### config.mk
export PLATFORM = asap7
export DESIGN_NAME = keypad_entry
export DESIGN_NICKNAME = d
export VERILOG_FILES = /design/src/rtl/keypad_entry_pkg.sv /design/src/rtl/press_qualifier.sv /design/src/rtl/keypad_entry.sv
export SDC_FILE = /design/constraint.sdc
export NUM_CORES = 1
export LEC_CHECK = 0
export BUFFER_PORTS_ARGS = -buffer_cell BUFx3_ASAP7_75t_R
export CORE_MARGIN = 1
export CORE_UTILIZATION = 29
export CORNER = TC
export DETAILED_ROUTE_END_ITERATION = 8
export GPL_TIMING_DRIVEN = 0
export PLACE_DENSITY = 0.46
export RECOVER_POWER = 50
export SYNTH_ARGS = -nofsm -noshare
export SYNTH_HDL_FRONTEND = slang
export SYNTH_SLANG_ARGS = --single-unit
### constraint.sdc
# times in ps, capacitances in fF
create_clock -name clk -period 330 [get_ports clk]
set_input_delay 0 -clock clk [delete_from_list [all_inputs] [get_ports clk]]
set_output_delay 0 -clock clk [all_outputs]
set_load 0.5 [all_outputs]
### src/rtl/keypad_entry_pkg.sv
// Shared constants and types for the keypad entry block.
// Command key codes, digit capacity and press-qualifier state encoding.
package keypad_entry_pkg;

  localparam logic [3:0] KEY_BKSP  = 4'hA;
  localparam logic [3:0] KEY_CLR   = 4'hB;
  localparam logic [3:0] KEY_ENTER = 4'hC;

  localparam int MAX_DIGITS = 4;

  typedef enum logic [1:0] {
    Q_ARMED   = 2'd0,
    Q_HELD    = 2'd1,
    Q_RELEASE = 2'd2
  } qual_state_t;

  function automatic logic is_digit(input logic [3:0] k);
    return (k <= 4'd9);
  endfunction

endpackage

### src/rtl/press_qualifier.sv
// Converts the level-style key_press into one accept pulse per physical press.
// A new press is only accepted after RELEASE_CYCLES consecutive low cycles.
//
// state     | meaning
// ----------+---------------------------------------------------------
// Q_ARMED   | released long enough; next high key_press is accepted
// Q_HELD    | key down (or held through reset); waiting for release
// Q_RELEASE | key up, counting consecutive low cycles toward re-arm
module press_qualifier
  import keypad_entry_pkg::*;
#(
  parameter int RELEASE_CYCLES = 4
) (
  input  logic       clk,
  input  logic       reset,
  input  logic       key_press,
  input  logic [3:0] key_value,
  output logic       accept,
  output logic [3:0] accepted_value
);

  localparam int CW = (RELEASE_CYCLES < 2) ? 1 : $clog2(RELEASE_CYCLES + 1);
  localparam logic [CW-1:0] REL_LAST = CW'(RELEASE_CYCLES - 1);

  qual_state_t   state, state_nxt;
  logic [CW-1:0] rel_cnt, rel_cnt_nxt;

  always_ff @(posedge clk) begin
    if (reset) begin
      state   <= Q_HELD;
      rel_cnt <= '0;
    end else begin
      state   <= state_nxt;
      rel_cnt <= rel_cnt_nxt;
    end
  end

  always_comb begin
    state_nxt   = state;
    rel_cnt_nxt = rel_cnt;
    accept      = 1'b0;
    case (state)
      Q_ARMED: begin
        if (key_press) begin
          accept    = 1'b1;
          state_nxt = Q_HELD;
        end
      end
      Q_HELD: begin
        if (!key_press) begin
          rel_cnt_nxt = CW'(1);
          state_nxt   = (RELEASE_CYCLES <= 1) ? Q_ARMED : Q_RELEASE;
        end
      end
      Q_RELEASE: begin
        // A bounce back high restarts the release qualification from HELD.
        if (key_press) begin
          state_nxt   = Q_HELD;
          rel_cnt_nxt = '0;
        end else if (rel_cnt == REL_LAST) begin
          state_nxt = Q_ARMED;
        end else begin
          rel_cnt_nxt = rel_cnt + CW'(1);
        end
      end
      default: state_nxt = Q_HELD;
    endcase
  end

  assign accepted_value = key_value;

endmodule

### src/rtl/keypad_entry.sv
// Keypad entry assembler: builds a 4-digit BCD word from qualified key presses,
// with backspace/clear/enter commands and an inactivity auto-clear.
module keypad_entry
  import keypad_entry_pkg::*;
#(
  parameter int RELEASE_CYCLES = 4,
  parameter int TIMEOUT_CYCLES = 1000000
) (
  input  logic        clk,
  input  logic        reset,
  input  logic [3:0]  key_value,
  input  logic        key_press,
  output logic [15:0] entry,
  output logic [2:0]  digit_count,
  output logic [15:0] entry_data,
  output logic        entry_valid,
  output logic        entry_error,
  output logic        timeout
);

  localparam int TW = (TIMEOUT_CYCLES < 3) ? 1 : $clog2(TIMEOUT_CYCLES);
  // Expiry fires on the edge where the idle count would reach TIMEOUT_CYCLES-1.
  localparam logic [TW-1:0] T_LAST = TW'(TIMEOUT_CYCLES - 2);

  logic          accept;
  logic [3:0]    accepted_value;
  logic [TW-1:0] idle_cnt;

  press_qualifier #(
    .RELEASE_CYCLES(RELEASE_CYCLES)
  ) u_qual (
    .clk           (clk),
    .reset         (reset),
    .key_press     (key_press),
    .key_value     (key_value),
    .accept        (accept),
    .accepted_value(accepted_value)
  );

  always_ff @(posedge clk) begin
    if (reset) begin
      entry       <= '0;
      digit_count <= '0;
      entry_data  <= '0;
      entry_valid <= 1'b0;
      entry_error <= 1'b0;
      timeout     <= 1'b0;
      idle_cnt    <= '0;
    end else begin
      entry_valid <= 1'b0;
      entry_error <= 1'b0;
      timeout     <= 1'b0;
      if (accept) begin
        idle_cnt <= '0;
        if (is_digit(accepted_value)) begin
          if (digit_count < 3'(MAX_DIGITS)) begin
            entry       <= {entry[11:0], accepted_value};
            digit_count <= digit_count + 3'd1;
          end else begin
            entry_error <= 1'b1;
          end
        end else if (accepted_value == KEY_BKSP) begin
          if (digit_count != 3'd0) begin
            entry       <= {4'h0, entry[15:4]};
            digit_count <= digit_count - 3'd1;
          end
        end else if (accepted_value == KEY_CLR) begin
          entry       <= '0;
          digit_count <= '0;
        end else if (accepted_value == KEY_ENTER) begin
          if (digit_count != 3'd0) begin
            entry_data  <= entry;
            entry_valid <= 1'b1;
            entry       <= '0;
            digit_count <= '0;
          end else begin
            entry_error <= 1'b1;
          end
        end
      end else if (digit_count == 3'd0) begin
        idle_cnt <= '0;
      end else if (idle_cnt == T_LAST) begin
        entry       <= '0;
        digit_count <= '0;
        timeout     <= 1'b1;
        idle_cnt    <= '0;
      end else begin
        idle_cnt <= idle_cnt + TW'(1);
      end
    end
  end

endmodule
==> flow_results.org <==
** Place
- PortBufs :: 40
- Placed cell areas :: 53.4 um^2
- At the end of routability-driven placement, the weighted congestion stood at 0.536.
- HPWL after detailed placement :: 745 um
- OpenSTA, run right after detailed placement, puts the worst setup slack at 26.7 ps.

** Power and ir drop
- Total power per unit cell area :: about 8000 mW/mm^2
- For this design the static power due to leakage is 53.0 nW.
- Maximum vdd drop :: between 1.5 and 2 mV

** Timing
- Final Hold Fails :: 0
- Relative max-transition margin :: 0.806
- Slew Limit Fails :: 0
- Setup repair after global routing left no endpoint under its margin.
- In the post-route analysis, the smallest setup slack over all paths is 28.8 ps.
- Setup violations remaining at the end of the flow were counted as 0.
- Final worst path period need :: approximately 300 ps
- At the pin with the least slew margin, the transition time is 62.0 ps.
- Static timing analysis puts the maximum clock frequency at ~3300 MHz.
- After routing, the total negative slack on setup checks comes to 0 ps.
- Of the available clock period, the critical path in the final layout requires 0.913.
- Clock skew after layout :: between 3 and 4 ps

** Clock network
- The number of gates resized after CTS was 0.
- Once the clock tree was built, the setup fixing pass inserted 0 buffers.
- Clock-pin slew reported for the worst setup and hold paths after clock tree synthesis :: 22 ps
- H-tree levels :: 3
- Counting the buffers created by CTS gives 9.
- The tree is rooted in a BUFx4_ASAP7_75t_R.
- Counting along the longest clock path gives a buffer depth of 2.
- TritonCTS clock tree :: done
- Hold Buf Count CTS :: 11
- Clock latency at the later pin of the worst-skew pair :: 63 ps
- Counting every sink on the clock net gives 63.

** Setup path
- Type of element launching the critical path :: flip-flop
- Capturing element type of the critical path :: flip-flop
- FF-to-FF End :: digit_count[2]
- Setup slack on the worst reg-to-reg path comes out at 29 ps.
- Of all nets on the critical path, the largest fanout is 10.
- Crit-path max cell delay :: 66 ps
- Worst Path Class, Setup :: reg2reg
- Critical Path, Cell by Cell :: OR3x1, OR4x1, NOR2x1, BUFx3, AO211x2, OA211x2
- Worst R2R Start :: idle_cnt[16]
- Slowest cell on crit path :: DFFHQNx1_ASAP7_75t_R
- The number of cells on the worst reg-to-reg path is 6.
- STA puts the critical path data required time at 381 ps.
- Data arrives at the worst endpoint at 352 ps.

** Synthesis
- Cell area after synthesis :: 47.2 um^2
- Mean instance size in the synthesized netlist :: 0.133 um^2
- For this run, the register share of the synthesized area comes to 0.389.
- Of the post-synthesis cell area, the dominant cell type holds 0.389.
- For this run, the number of Yosys warnings is 1.
- Library cell with the largest summed area after synthesis :: DFFHQNx1_ASAP7_75t_R
- The cell count after synthesis came out at roughly 360.
- Register bit total from synthesis :: 63
- Dominant register cell in the synthesized netlist :: DFFHQNx1_ASAP7_75t_R
- Ys async rst share :: 0
- In the synthesized netlist, the cells that appear most often are 63 x DFFHQNx1_ASAP7_75t_R, 51 x INVx1_ASAP7_75t_R, 37 x OA211x2_ASAP7_75t_R, 30 x NAND2x1_ASAP7_75t_R.
- In the post-synthesis netlist, the cell with the most instances is DFFHQNx1_ASAP7_75t_R.
- After synthesis, the netlist uses 39 different library cells.
- Syn_nets :: 362
- By area the synthesized netlist is led by DFFHQNx1_ASAP7_75t_R 39%, OA211x2_ASAP7_75t_R 9.1%, AO211x2_ASAP7_75t_R 5.9%.

** Worst hold path
- Hold endpoint :: u_qual.rel_cnt[0]
- Worst Hold Launch :: key_press
- The min-delay analysis places its worst path in the category in2reg.
- Min-Delay Path Depth :: 5

** Cells and area
- Number of diodes added for antenna fixing :: 0
- Post-route cell area :: 55.5 um^2
- Final net count :: 425
- Of the cells placed in the final design, the portion with a size suffix greater than 1 is 0.444.
- Area of the multi-input gates :: ~24 um^2
- Once layout is complete, the utilization of the core stands at 0.352.
- Summing all flip-flop and latch instances after layout gives 18.4 um^2.
- Post-synthesis to final-layout area growth :: 17.7%
- FILL cells :: 773

** Routing
- After detailed routing, the average wire length per cell comes to 1.97 um.
- In the routed design, unresolved DRC markers number 0.
- The detail route stage leaves a number of antenna-violating nets equal to 0.
- Total via count after detailed routing :: between 3000 and 4000
- Dividing the detail-routed via count by the number of cells gives 6.58.
- The first detailed-routing pass took 3 iterations.
- Sum of routed wire length over all layers :: 1.01 mm
- Number of DRC violations after detailed-routing iteration 0 :: 88

** Die
- Initial Utilization :: 0.299
- The die covers approximately 220 um^2.
- Core Area :: 158 um^2
- 45 I/O pins were placed.
- Core Rows :: 46
- Die Height :: roughly 15 um
- Die width :: 14.8 um

** Run status
- The flow ran to the end, and the final reports show no timing, DRC or antenna violations.

** Flow run
- Across the run, the number of max-cap violations was 0.

** GRT
- For this run the aggregate overflow at the end of global routing stands at 0.
- For this run, the total global-route usage over all layers was measured as 0.0598.
- Pin count of the biggest net entering global routing :: 11
- The via count of the first global-routing pass was 3038.
- The first global-routing pass estimated 1.59 mm of wire.
## power breakdown
part	leakage [nW]	internal (W)	switching, W	total (W)
Sequential	13.8	0.000229	0.00000166	0.000231
Clock	2.34	0.0000992	0.0000837	0.000183
Combinational	36.8	0.0000195	0.0000218	0.0000414
## area by class of cell
cell class / count / share of cell area
flip-flops and latches: 63 / 0.331
inverters: 52 / 0.0409
repair buffers: 52 / 0.0690
multi-input cells: 212 / 0.433
clock buffers: 15 / 0.0323
clock inverters: 1 / 0.00131
well taps: 92 / 0.0483
plain buffers: 28 / 0.0444
## cells by family (layout without fill, tap and decap cells)
kind of cell | after synthesis | after routing | synth area share
compound gates | 100 | 100 | 0.281
flops | 63 | 63 | 0.389
simple gates | 108 | 108 | 0.215
xor+xnor | 4 | 4 | 0.0139
buf+inv | 80 | 148 | 0.101
## flip-flops by register name (all words and copies together), names as in the netlist
name / count
idle_cnt: 20
entry: 16
entry_data: 16
digit_count: 3
u_qual.rel_cnt: 3
u_qual.state: 2
entry_error: 1
entry_valid: 1
timeout: 1
## worst max path at each step
stage,start,to,slack (ps),cells after the start
4_1_cts,idle_cnt[0],idle_cnt[15],28,5
3_3_place_gp,idle_cnt[0],idle_cnt[15],27,5
6_report,idle_cnt[16],digit_count[2],29,6
5_1_grt,idle_cnt[16],digit_count[2],19,6
3_5_place_dp,idle_cnt[0],idle_cnt[15],27,5
2_1_floorplan,idle_cnt[0],idle_cnt[15],40,5
## critical path, delay by kind of cell (launching register included)
kind	cells	cell delay [ps]
AOI/OAI and AO/OA	2	62
buffers and inverters	1	40
DFF	1	66
and+or+nand+nor	3	118
## placed cells by master, fill, tap and decap left out, types with 2 or more instances in the layout
| cell type | synthesis | layout |
|---|---|---|
| OR4x1_ASAP7_75t_R | 6 | 6 |
| AND2x2_ASAP7_75t_R | 9 | 9 |
| AO211x2_ASAP7_75t_R | 12 | 12 |
| BUFx2_ASAP7_75t_R | 18 | 70 |
| AND4x1_ASAP7_75t_R | 8 | 8 |
| OA21x2_ASAP7_75t_R | 15 | 15 |
| OR2x2_ASAP7_75t_R | 7 | 7 |
| OAI21x1_ASAP7_75t_R | 7 | 7 |
| AO21x1_ASAP7_75t_R | 4 | 4 |
| NOR2x1_ASAP7_75t_R | 7 | 7 |
| BUFx4_ASAP7_75t_R | 0 | 9 |
| AND3x2_ASAP7_75t_R | 2 | 2 |
| AOI21x1_ASAP7_75t_R | 3 | 3 |
| AO32x1_ASAP7_75t_R | 13 | 13 |
| OA211x2_ASAP7_75t_R | 37 | 37 |
| AND3x1_ASAP7_75t_R | 18 | 18 |
| BUFx6f_ASAP7_75t_R | 5 | 5 |
| AO221x1_ASAP7_75t_R | 2 | 2 |
| OR3x1_ASAP7_75t_R | 11 | 11 |
| AOI211x1_ASAP7_75t_R | 2 | 2 |
| BUFx10_ASAP7_75t_R | 0 | 3 |
| DFFHQNx1_ASAP7_75t_R | 63 | 63 |
| NAND2x1_ASAP7_75t_R | 30 | 30 |
| NAND3x1_ASAP7_75t_R | 3 | 3 |
| INVx1_ASAP7_75t_R | 51 | 52 |
| XOR2x2_ASAP7_75t_R | 3 | 3 |
| BUFx3_ASAP7_75t_R | 5 | 7 |
## routing by layer
metal | global-route usage | wire, um | vias to the layer above
M4 | 0.0219 | 74 | 27
M6 | 0 | 0 | 0
M2 | 0.147 | 463 | 1839
M1 | - | - | 1373
M3 | 0.105 | 450 | 148
M7 | 0 | 0 | -
M5 | 0.0201 | 25 | 0
## stage by stage
stage               total power, W  cells  hold slack (ps)
floorplan                 0.000271    355            -4.31
global placement          0.000280    487             24.2
detailed placement        0.000280    487             24.1
CTS                       0.000459    514             1.47
global route              0.000469    515             4.58
finish                    0.000455    515             8.51
Power figures use the tool's default switching activity.
